`src/rtl/div_bcd_out.sv`:
```
// Output stage of the 32/16 restoring divider: latches quotient/remainder on a rising
// ready level and converts the quotient to packed BCD with a one-bit-per-clock double-dabble.
module div_bcd_out #(
  parameter int unsigned WIDTH  = 32,
  parameter int unsigned RW     = 16,
  parameter int unsigned DIGITS = 10,
  parameter int unsigned CW     = 6
) (
  input  logic                  clk,
  input  logic                  clr,
  input  logic                  load,
  input  logic [WIDTH-1:0]      bin_q,
  input  logic [RW-1:0]         bin_r,
  output logic [4*DIGITS-1:0]   bcd_q,
  output logic [RW-1:0]         r_out,
  output logic                  busy,
  output logic                  done,
  output logic [CW-1:0]         count
);

  localparam int unsigned AW = 4 * DIGITS;

  typedef enum logic [1:0] {
    IDLE  = 2'd0,
    SHIFT = 2'd1,
    DONE  = 2'd2
  } state_t;

  state_t           state;
  state_t           next_state;
  logic             load_d;
  logic [WIDTH-1:0] sh;
  logic [AW-1:0]    acc;
  logic [AW-1:0]    adj;
  logic [AW-1:0]    acc_next;
  logic             req;
  logic             last;
  logic             accept;
  logic             shift_en;
  logic             finish;

  // Only a rising ready level is a request, so a held-high ready gives one conversion.
  assign req  = load & ~load_d;
  assign last = (count == CW'(WIDTH - 1));

  // State register
  always_ff @(posedge clk or posedge clr) begin
    if (clr) state <= IDLE;
    else     state <= next_state;
  end

  // Next-state logic
  always_comb begin
    next_state = state;
    case (state)
      IDLE:    if (req)  next_state = SHIFT;
      SHIFT:   if (last) next_state = DONE;
      DONE:    if (req)  next_state = SHIFT;
      default: next_state = IDLE;
    endcase
  end

  // Control decode; requests arriving during SHIFT are dropped
  always_comb begin
    accept   = 1'b0;
    shift_en = 1'b0;
    finish   = 1'b0;
    case (state)
      IDLE, DONE: accept = req;
      SHIFT: begin
        shift_en = 1'b1;
        finish   = last;
      end
      default: ;
    endcase
  end

  // Add-3 to every digit >= 5, then shift the next quotient bit into the bottom
  always_comb begin
    adj = acc;
    for (int i = 0; i < int'(DIGITS); i++) begin
      if (acc[4*i +: 4] >= 4'd5) adj[4*i +: 4] = acc[4*i +: 4] + 4'd3;
    end
    acc_next = {adj[AW-2:0], sh[WIDTH-1]};
  end

  // Datapath and registered status
  always_ff @(posedge clk or posedge clr) begin
    if (clr) begin
      load_d <= 1'b0;
      sh     <= '0;
      acc    <= '0;
      bcd_q  <= '0;
      r_out  <= '0;
      count  <= '0;
      busy   <= 1'b0;
      done   <= 1'b0;
    end else begin
      load_d <= load;
      busy   <= (next_state == SHIFT);
      done   <= (next_state == DONE);
      if (accept) begin
        sh    <= bin_q;
        acc   <= '0;
        r_out <= bin_r;
        count <= '0;
      end else if (shift_en) begin
        acc   <= acc_next;
        sh    <= {sh[WIDTH-2:0], 1'b0};
        count <= count + CW'(1);
        if (finish) bcd_q <= acc_next;
      end
    end
  end

endmodule
```
`config.mk`:
```
export PLATFORM = ihp-sg13g2
export DESIGN_NAME = div_bcd_out
export DESIGN_NICKNAME = d
export VERILOG_FILES = /design/src/rtl/div_bcd_out.sv
export SDC_FILE = /design/constraint.sdc
export NUM_CORES = 1
export LEC_CHECK = 0
export ABC_AREA = 1
export BUFFER_PORTS_ARGS = -buffer_cell sg13g2_buf_1
export CAP_MARGIN = 20
export CORE_ASPECT_RATIO = 1.25
export CORE_UTILIZATION = 50
export CTS_BUF_LIST = sg13g2_buf_8
export DETAILED_ROUTE_END_ITERATION = 8
export GPL_TIMING_DRIVEN = 0
export PLACE_DENSITY = 0.7
export SETUP_SLACK_MARGIN = 0.4
export SLEW_MARGIN = 0
export SYNTH_ARGS = -nofsm -noshare
export SYNTH_HDL_FRONTEND = slang
export SYNTH_SLANG_ARGS = --single-unit
```
`constraint.sdc`:
```
create_clock -name clk -period 3.4 [get_ports clk]
set_input_delay 0.51 -clock clk [delete_from_list [all_inputs] [get_ports clk]]
set_output_delay 0.51 -clock clk [all_outputs]
set_load 0.1 [all_outputs]
```
Word level (Yosys, flattened, before mapping)
Cells that the tools add are included.
W data, S select, Z words.
Word-level totals
  output and inout bits: 64
  register bits: 139
  logic and storage cells: 64
  input bits: 51
Operators by class
  $lt $le $gt $ge: 10
  $add $sub $neg: 11
  reduce and logical (&&, ||, !) cells: 4
  multiplexer cells: 22
  equality and inequality tests: 5
  bitwise operators: 3
Operator list (number)
  $mux W40: 2
  $mux W32: 2
  $ge A4 B3 Y1 const B: 10
  $add A4 B2 Y4 const B: 9
  $mux W4: 9
  $mux W6: 2
  $add A6 B1 Y6 const B: 1
  $eq A6 B5 Y1 const B: 1
  $eq A2 B1 Y1 const B: 2
  $eq A2 B2 Y1 const B: 2
  $mux W2: 2
  $pmux W2 S2: 1
  $add A3 B2 Y3 const B: 1
  $mux W1: 3
  $mux W3: 1
  $reduce_and A3 Y1: 1
  $logic_not A2 Y1: 1
  $not A1 Y1: 2
  $reduce_bool A2 Y1: 1
  $reduce_or A2 Y1: 1
  $and A1 B1 Y1: 1

Longest topological paths before layout
Gate-level depths: netlist (run 1).
  depth after elaboration: 5
  depth in mapped cells: 9

Worst setup path after synthesis (run 1)
OpenSTA, ideal clock, no wires.
  kind: register to register
  start point: register count[0]
  end point: register bcd_q[13]
  slack: 2.165 ns
  library setup time: 0.127 ns
  path buffers: 2
  cell stages (with the launch flop): 9
  data required time: 3.273 ns
  arrival: 1.108 ns
  path through: dfrbpq_1 > nand2_1 > nor2_1 > nand2_1 > buf_4 > inv_4 > buf_8 > nand2_1 > o21ai_1
Between the ends
  longest elaborated chain between the ends: 3
RTL lines
  from (decl): line 18  | output logic [CW-1:0] count
  from (signal assigned): line 110  | count <= count + CW'(1);
  $eq A6 B5 Y1: line 44  | assign last = (count == CW'(WIDTH - 1));
  $mux W1: line 68  | case (state)
  $reduce_and A3 Y1 (no source line)
  to (signal assigned): line 111  | if (finish) bcd_q <= acc_next;
  to (decl): line 14  | output logic [4*DIGITS-1:0] bcd_q,
Every way passes these cells.
A chain may end at the register's enable or synchronous reset.

==> results of run 1 <==
[layout make-up]
cell class	instances	area (um^2)	share of cell area (%)
inverter	108	602	4.41
sequential	137	6710	49.1
multi-input combinational	398	3560	26.0
timing repair buffer	164	1190	8.70
buffer	30	403	2.95
clock inverter	9	49.0	0.358
clock buffer	49	1160	8.45
[layer usage]
layer	vias up	global-route usage, %
Metal5	-	0
Metal4	0	0.0520
Metal3	85	14.0
Metal2	2347	22.8
Metal1	2690	-
[critical path: stages]
cell	delay (ns)
buf_1	0.06
inv_2	0.02
buf_1	0.19
buf_1	0.26
buf_1	0.28
buf_1	0.27
[report_power, final]
group | total [mW] | internal, mW | switching, mW
sequential | 3.47 | 3.22 | 0.249
combinational | 2.87 | 0.721 | 2.15
clock | 1.59 | 1.06 | 0.525
[layout by cell type (no fill, tap or decap), types with 11 or more instances in the layout]
cell / Yosys / final
nand2_1: 168 / 168
inv_1: 105 / 113
buf_1: 9 / 173
dfrbpq_1: 137 / 137
mux2_1: 16 / 16
buf_8: 9 / 58
nor2_1: 36 / 36
a21oi_1: 32 / 32
o21ai_1: 75 / 75
xnor2_1: 19 / 19
a22oi_1: 31 / 31
nand3_1: 11 / 11
[synth_stat cells, types with 2 or more instances]
cell        n
buf_8       9
nand2_1   168
nand3_1    11
dfrbpq_1  137
a22oi_1    31
inv_4       2
nor3_1      2
inv_1     105
nor2_1     36
buf_4       3
o21ai_1    75
buf_1       9
mux2_1     16
a21oi_1    32
buf_2       9
xnor2_1    19
[registers in the layout, indices dropped and copies added (netlist names)]
| register | count |
|---|---|
| acc | 40 |
| bcd_q | 40 |
| sh | 32 |
| r_out | 16 |
| count | 6 |
| done | 1 |
| load_d | 1 |
| state | 1 |
[kinds of logic after synthesis]
logic type	count (synthesis)	share of synthesized area, %
simple gates	225	15.0
compound gates	138	11.6
buf+inv	138	8.90
flops	137	59.5
xor+xnor	19	2.45
mux	16	2.57
[worst paths after layout]
kind | endpoint | slack [ns]
min in group asynchronous | state[0] | 0.84
max in group clk | count[0] | 1.99
min | bcd_q[15] | 0.28
min reg2reg | bcd_q[15] | 0.28
max | bcd_q[15] | 1.92
max reg2reg | acc[5] | 1.99
==> results.md, run 1 <==
* Hold Startpoint: bcd_q[15]
* Antenna Cells at 0
* Critical path launch point type: primary input
* DRT antenna net count at 0
* Metal4 Routed Length at just under 400 um
* CTS Root Cell: buf_8
* Static leakage at 619 nW
* Synth-to-layout area growth at 21.3%
* Kind of critical path: primary input to async pin
* Fraction of final layout cells sized beyond drive strength 1 at 8.60%
* Post-CTS Setup Repair Bufs at 0
* Placed Cells at 837
* Synth Flop Type: dfrbpq_1
* Antenna violations before repair at 0
* NumNets Final at around 940
* Clk pin slew, worst setup/hold paths at approximately 0.02 ns
* Sink Count at roughly 140
* IO Port Bufs at 114
* Total negative slack at 0 ns
* RePlAce Congestion at ~0.56
* Cts repair resizes at 0
* Final setup viols at 0
* DR iter-0 viols at between 300 and 400
* Number of max-cap violations at 0
* Post-synthesis cell area at between 10000 and 15000 um^2
* Synth area leaders: dfrbpq_1, nand2_1, o21ai_1, inv_1, a22oi_1
* Die area at 34400 um^2
* Post-CTS Hold Buffers at 0
* Vias in the first global route at between 5000 and 6000
* Tap cell count at 0
* Core ar. at 22300 um^2
* Critical Path End Type: async pin
* Hold Slack at 0.281 ns
* Clock Skew at 0.00687 ns
* Via density at 5.72
* Crit path launch: clr
* Max-fanout violation count at 1
* Placed cell area at 12500 um^2
* First-pass GRT wire length at 35600 um
* PwrDens at 580 nW/um^2
* Crit path max fanout at 8
* Worst setup margin at 1.92 ns
* FILL cells at 1172
* Critical R2R Launch: done
* CTS Buffer Depth at 3
* Top sig layer: Metal4
* FF+latch count, synth at 137
* DR pass1 iterations at 4
* CTS tree: built
* I/O pin count at 115
* Tightest Hold Check Type: register to register
* Syn nets at 724
* Die Ht at between 200 and 250 um
* Num rows at 44
* Slew Viols, Final at 0
* Power, Total at 7.93 mW
* Gr usage total at under 10%
* Library cells used by synthesis at 25
* Worst Hold Path Cells at 2
* Grt total ovfl at 0
* Residual DRC count at 0
* Fin util at 61.4%
* Wirelength per Cell at 25.3 um
* Post-Route WL at 22600 um
* RSZ-0062 raised after global routing: false
* Via count at 5122
* Period utilization at 43.5%
* Sequential fraction of the synthesis area at 59.5%
* Initial Util at about half
* Max Freq at 675 MHz
* Crit path DAT at 1.59 ns
* Post-Layout Inst Area at 13700 um^2
* Max transition margin at 81.9%
* Req. time, crit path at 3.51 ns
* Status: finished with violations
* Ys Warns at 1
* DIE WIDTH at 169 um
* Post-synthesis cell type with the largest combined area: dfrbpq_1
* Mean post-synth cell area at 16.8 um^2
* Top-area cell type share of the netlist area at 59.5%
* Metal3 wire length at 9760 um
* Final Hold Vio Count at 0
* DP Wirelength at 17300 um
* Peak VDD IR at 9.48 mV
* Worst Tran Pin Value at around 0.45 ns
* TritonCTS Buffers at 49
* Non-Filler Instances at 895
* R2R cell count at 10
* Dpl ws at 1.60 ns
* Failing checks: max-fanout violations
* Largest net degree at the start of global routing at 17
* Post-Syn Instances at ~670
* Clk Latency, worst-skew pair at approximately 0.30 ns
* Fin crit period at 1.48 ns
* H-tree levels at 5
* Metal2 Wirelength at 12500 um
Power figures use the tool's default switching activity.
==> run 2: changes to the inputs <==
==> constraint.sdc (replaced) <==
create_clock -name clk -period 1.39 [get_ports clk]
set_input_delay 0.2085 -clock clk [delete_from_list [all_inputs] [get_ports clk]]
set_output_delay 0.2085 -clock clk [all_outputs]
set_load 0.1 [all_outputs]
==> results.md, run 2 (same netlist as run 1, synthesis figures left out) <==
* Tightest Hold Check Type: primary input to register (was register to register)
* Metal2 Wirelength at 14300 um (was 12500 um)
* Vias in the first global route at 5728 (was 5424)
* Via density at 5.97 (was 5.72)
* Post-Layout Inst Area at 16100 um^2 (was 13700 um^2)
* Kind of critical path: register to register (was primary input to async pin)
* Metal4 Routed Length at 1300 um (was 390 um)
* TritonCTS Buffers at 49 (unchanged)
* Failing checks: max-fanout violations (unchanged)
* DIE WIDTH at 169 um (unchanged)
* Fin util at 72.3% (was 61.4%)
* DRT antenna net count at 0 (unchanged)
* Die area at 34400 um^2 (unchanged)
* Placed cell area at 12500 um^2 (about the same)
* Final Hold Vio Count at 0 (unchanged)
* Peak VDD IR at 15.9 mV (was 9.48 mV)
* Clk Latency, worst-skew pair at 0.30 ns (about the same)
* Hold Startpoint: bin_r[3] (was bcd_q[15])
* Req. time, crit path at 1.54 ns (was 3.51 ns)
* Largest net degree at the start of global routing at 17 (unchanged)
* Number of max-cap violations at 0 (unchanged)
* Final setup viols at 0 (unchanged)
* Worst setup margin at 0.307 ns (was 1.92 ns)
* DR pass1 iterations at 4 (unchanged)
* Num rows at 44 (unchanged)
* Initial Util at 50.6% (unchanged)
* Max-fanout violation count at 1 (unchanged)
* Fin crit period at 1.08 ns
* Static leakage at 557 nW (was 619 nW)
* Metal3 wire length at 10500 um (was 9760 um)
* DP Wirelength at 17300 um (about the same)
* Max Freq at 923 MHz
* RePlAce Congestion at 0.525 (was 0.557)
* Synth-to-layout area growth at 42.9% (was 21.3%)
* Period utilization at 77.9%
* Clock Skew at 0.0114 ns (was 0.00687 ns)
* Worst Tran Pin Value at 0.243 ns (was 0.453 ns)
* Fraction of final layout cells sized beyond drive strength 1 at 30.8% (was 8.60%)
* Residual DRC count at 0 (unchanged)
* CTS Root Cell: buf_8 (unchanged)
* First-pass GRT wire length at 38600 um (was 35600 um)
* Core ar. at 22300 um^2 (unchanged)
* Crit path max fanout at 8 (unchanged)
* Tap cell count at 0 (unchanged)
* CTS Buffer Depth at 3 (unchanged)
* Max transition margin at 90.3% (was 81.9%)
* DR iter-0 viols at 359 (was 302)
* Dpl ws at -0.0548 ns (was 1.60 ns)
* Clk pin slew, worst setup/hold paths at 0.03 ns (was 0.02 ns)
* Critical Path End Type: register (was async pin)
* Non-Filler Instances at 941 (was 895)
* Sink Count at 137 (unchanged)
* Status: finished with violations (unchanged)
* Crit path launch: done (was clr)
* Top Registers: acc (40), bcd_q (40), sh (32) (unchanged)
* Critical R2R Launch: done (unchanged)
* Grt total ovfl at 0 (unchanged)
* CTS tree: built (unchanged)
* IO Port Bufs at 114 (unchanged)
* I/O pin count at 115 (unchanged)
* Crit path DAT at 1.23 ns (was 1.59 ns)
* H-tree levels at 5 (unchanged)
* Antenna Cells at 0 (unchanged)
* Placed Cells at 837 (unchanged)
* Most frequent cells in the layout: nand2_1, dfrbpq_1, inv_1 (was buf_1, nand2_1, dfrbpq_1)
* Critical path launch point type: register (was primary input)
* Gr usage total at 9.80% (was 8.99%)
* Wirelength per Cell at 27.8 um (was 25.3 um)
* Die Ht at 203 um (unchanged)
* Antenna violations before repair at 0 (unchanged)
* RSZ-0062 raised after global routing: true (was false)
* Slew Viols, Final at 0 (unchanged)
* Post-Route WL at 26100 um (was 22600 um)
* PwrDens at 1330 nW/um^2 (was 580 nW/um^2)
* Via count at 5617 (was 5122)
* NumNets Final at 983 (was 939)
run 2: cell count changes in the layout (fill, tap and decap cells not counted), moves of 8 or more:
cell | before | now
nor2_1 | 36 | 16
buf_8 | 58 | 82
nand2_2 | 1 | 40
dfrbpq_1 | 137 | 129
buf_2 | 9 | 73
nor2_2 | 1 | 21
nand2_1 | 168 | 129
a21oi_2 | 0 | 15
buf_16 | 0 | 31
buf_1 | 173 | 91
a21oi_1 | 32 | 17
dfrbpq_2 | 0 | 8
run 2: routing by layer:
| layer | vias to the layer above | share of wire, % | GRT usage (%) |
|---|---|---|---|
| Metal3 | 171 | 40 | 14.5 |
| Metal4 | 3 | 5.0 | 0.130 |
| Metal5 | - | 0.084 | 0 |
| Metal2 | 2650 | 55 | 25.7 |
| Metal1 | 2793 | - | - |
run 2: worst max-delay path, stage by stage (launching register included):
cell	delay, ns
dfrbpq_2	0.19
inv_2	0.03
nand2_2	0.04
inv_2	0.04
buf_8	0.08
nor2_2	0.10
inv_4	0.08
buf_8	0.09
buf_16	0.07
buf_16	0.07
o21ai_1	0.12
run 2: path summary, 6_finish.rpt:
check	end	slack, ns	cells after the start
worst max-delay path	acc[12]	0.31	10
worst min-delay path	r_out[3]	0.1	2
worst max register to register	acc[12]	0.31	10
worst min register to register	bcd_q[23]	0.28	2
max in group asynchronous	sh[16]	0.49	5
min in group asynchronous	bcd_q[26]	0.40	3
run 2: cell type report:
type,count,area [um^2]
Multi-Input combinational cell,398,3870
Timing Repair Buffer,208,2790
Inverter,108,648
Sequential cell,137,6730
Clock inverter,11,59.9
Fill cell,910,6160
Clock buffer,49,1160
Buffer,30,864
run 2: metrics by stage:
step	total power [mW]	TNS, ns	hold slack (ns)
4_1_cts	20.5	0	0.0839
5_1_grt	22.4	0	0.0703
3_5_place_dp	15.5	-0.787	0.279
6_report	21.5	0	0.0991
2_1_floorplan	14.0	0	0.241
3_3_place_gp	15.2	0	0.274
run 2: what timing repair did:
item / CTS / global route
hold buffers: 1 / 0
hold endpoints to repair: 1 / 0
pin swaps: 9 / 16
resized for setup: 211 / 101
endpoints found under the setup margin: 208 / 143
setup buffers: 26 / 17
run 2: power by group:
part	total [mW]	switching (mW)	internal (mW)
logic	8.99	5.85	3.14
clock network	3.90	1.30	2.60
registers	8.56	0.665	7.90
==> run 3: changes to the inputs <==
==> constraint.sdc (replaced) <==
create_clock -name clk -period 1 [get_ports clk]
set_input_delay 0.15 -clock clk [delete_from_list [all_inputs] [get_ports clk]]
set_output_delay 0.15 -clock clk [all_outputs]
set_load 0.1 [all_outputs]
==> results.md, run 3 (same netlist as run 1, synthesis figures left out) <==
* Core ar. at 22300 um^2 (unchanged)
* TritonCTS Buffers at 49 (unchanged)
* DR pass1 iterations at 4 (unchanged)
* Post-Route WL at 33200 um (was 26100 um)
* Peak VDD IR at 34.6 mV (was 15.9 mV)
* Register share of total power at 35.8% (was 39.9%)
* Critical Path End Type: register (unchanged)
* Die Ht at 203 um (unchanged)
* Tap cell count at 0 (unchanged)
* Wirelength per Cell at 33.0 um (was 27.8 um)
* Max transition margin at 92.8% (was 90.3%)
* Fraction of final layout cells sized beyond drive strength 1 at 36.2% (was 30.8%)
* PwrDens at 1840 nW/um^2 (was 1330 nW/um^2)
* Synth-to-layout area growth at 70.8% (was 42.9%)
* Dpl ws at -0.524 ns (was -0.0548 ns)
* Clock Skew at 0.0164 ns (was 0.0114 ns)
* Critical path launch point type: register (unchanged)
* Failing checks: max-fanout violations, negative setup slack (was max-fanout violations)
* Clk Latency, worst-skew pair at 0.31 ns (was 0.30 ns)
* Max-fanout violation count at 1 (unchanged)
* Commonest non-fill, non-tap cell in the layout: nand2_1
* Residual DRC count at 0 (unchanged)
* Via count at 6258 (was 5617)
* Kind of critical path: register to register (unchanged)
* Clock power share at 15.8% (was 18.2%)
* Antenna violations before repair at 0 (unchanged)
* NumNets Final at 1047 (was 983)
* Final setup viols at 134 (was 0)
* Req. time, crit path at 1.15 ns (was 1.54 ns)
* Initial Util at 50.6% (unchanged)
* Period utilization at 124% (was 77.9%)
* Metal2 Wirelength at 18500 um (was 14300 um)
* Gr usage total at 11.7% (was 9.80%)
* DIE WIDTH at 169 um (unchanged)
* Final Hold Vio Count at 0 (unchanged)
* CTS tree: built (unchanged)
* DRT antenna net count at 0 (unchanged)
* Grt total ovfl at 0 (unchanged)
* Metal4 Routed Length at 2280 um (was 1300 um)
* NetSw at 12.4 mW (was 7.81 mW)
* RSZ-0062 raised after global routing: true (unchanged)
* Largest net degree at the start of global routing at 17 (unchanged)
* Metal3 wire length at 12400 um (was 10500 um)
* I/O pin count at 115 (unchanged)
* Status: finished with violations (unchanged)
* Most frequent cells in the layout: nand2_1, buf_1, inv_1 (was nand2_1, dfrbpq_1, inv_1)
* Via density at 6.23 (was 5.97)
* Tightest Hold Check Type: primary input to register (unchanged)
* Combinational fraction of design power at 48.4% (was 41.9%)
* Worst setup margin at -0.242 ns (was 0.307 ns)
* DR iter-0 viols at 506 (was 359)
* CTS Buffer Depth at 3 (unchanged)
* Crit path max fanout at 8 (unchanged)
* Antenna Cells at 0 (unchanged)
* RePlAce Congestion at 0.552 (was 0.525)
* DP Wirelength at 17400 um (was 17300 um)
* Slew Viols, Final at 0 (unchanged)
* Cell-internal power at 23.1 mW (was 13.6 mW)
* Net Sw Frac at 34.9% (was 36.4%)
* H-tree levels at 5 (unchanged)
* First-pass GRT wire length at 44900 um (was 38600 um)
* IO Port Bufs at 114 (unchanged)
* Sink Count at 137 (unchanged)
* Number of max-cap violations at 0 (unchanged)
* Fin crit period at 1.24 ns (was 1.08 ns)
* Crit path DAT at 1.39 ns (was 1.23 ns)
* Top Registers: acc (40), bcd_q (40), sh (32) (unchanged)
* Worst Tran Pin Value at 0.179 ns (was 0.243 ns)
* Static leakage at 480 nW (was 557 nW)
* Die area at 34400 um^2 (unchanged)
* CTS Root Cell: buf_8 (unchanged)
* Clk pin slew, worst setup/hold paths at 0.03 ns (about the same)
* Max Freq at 805 MHz (was 923 MHz)
* Vias in the first global route at 6022 (was 5728)
* Power, Total at 35.5 mW (was 21.5 mW)
* Num rows at 44 (unchanged)
-- run 3: worst max-delay path: stages (launching register included) --
cell and delay, ns:
dfrbpq_2 0.19, inv_2 0.03, nand4_1 0.15, nor2_2 0.10
buf_2 0.11, nand2_2 0.06, buf_8 0.12, inv_16 0.05
buf_16 0.07, buf_16 0.07, nand2_1 0.05, o21ai_1 0.08
-- run 3: worst paths after layout --
kind	slack [ns]	endpoint	depth (start not counted)	start
setup / recovery	-0.24	bcd_q[5]	11	count[5]
min in group asynchronous	0.33	sh[2]	4	clr
setup reg to reg	-0.24	bcd_q[5]	11	count[5]
hold / removal	0.03	sh[0]	3	bin_q[0]
max in group asynchronous	0.39	bcd_q[38]	6	clr
hold reg to reg	0.30	acc[18]	2	acc[18]
-- run 3: power groups by stage --
| stage | sequential [mW] | clock (mW) | combinational (mW) |
|---|---|---|---|
| after CTS | 12.4 | 5.45 | 15.1 |
| after global routing | 12.8 | 5.84 | 18.0 |
| after global placement | 11.8 | 0 | 9.40 |
| final | 12.7 | 5.61 | 17.2 |
| after floorplan | 15.5 | 0 | 4.11 |
| after detailed placement | 11.9 | 0 | 9.86 |
-- run 3: per-stage QoR --
stage / cells / area, um^2 / utilization (%) / TNS, ns / hold slack [ns]
3_3_place_gp: 787 / 12300 / 55.2 / -0.224 / 0.250
6_report: 1005 / 19300 / 86.5 / -10.98 / 0.0306
5_1_grt: 1005 / 19300 / 86.5 / -18.81 / 0.0138
2_1_floorplan: 673 / 11500 / - / -3.70 / 0.182
3_5_place_dp: 838 / 12700 / 56.8 / -55.09 / 0.251
4_1_cts: 969 / 17700 / 79.4 / -0.309 / 0.00675
-- run 3: cell type report --
type | instances | area (um^2)
Clock buffer | 49 | 1160
Clock inverter | 11 | 59.9
Sequential cell | 137 | 6830
Timing Repair Buffer | 272 | 5860
Multi-Input combinational cell | 398 | 3810
Fill cell | 595 | 3010
Inverter | 108 | 673
Buffer | 30 | 873
-- run 3: metal layers --
layer / vias up / share of wire [%] / track usage (%)
Metal3: 311 / 37 / 15.7
Metal1: 2920 / - / -
Metal5: - / 0.099 / 0
Metal2: 3021 / 56 / 31.8
Metal4: 6 / 6.9 / 0.885
-- run 3: timing repair --
item | in CTS | in global routing
pin swaps | 30 | 27
setup buffers | 70 | 36
gates resized for setup | 477 | 130
hold buffers | 1 | 0
endpoints found under the setup margin | 335 | 227
hold endpoints to repair | 1 | 0
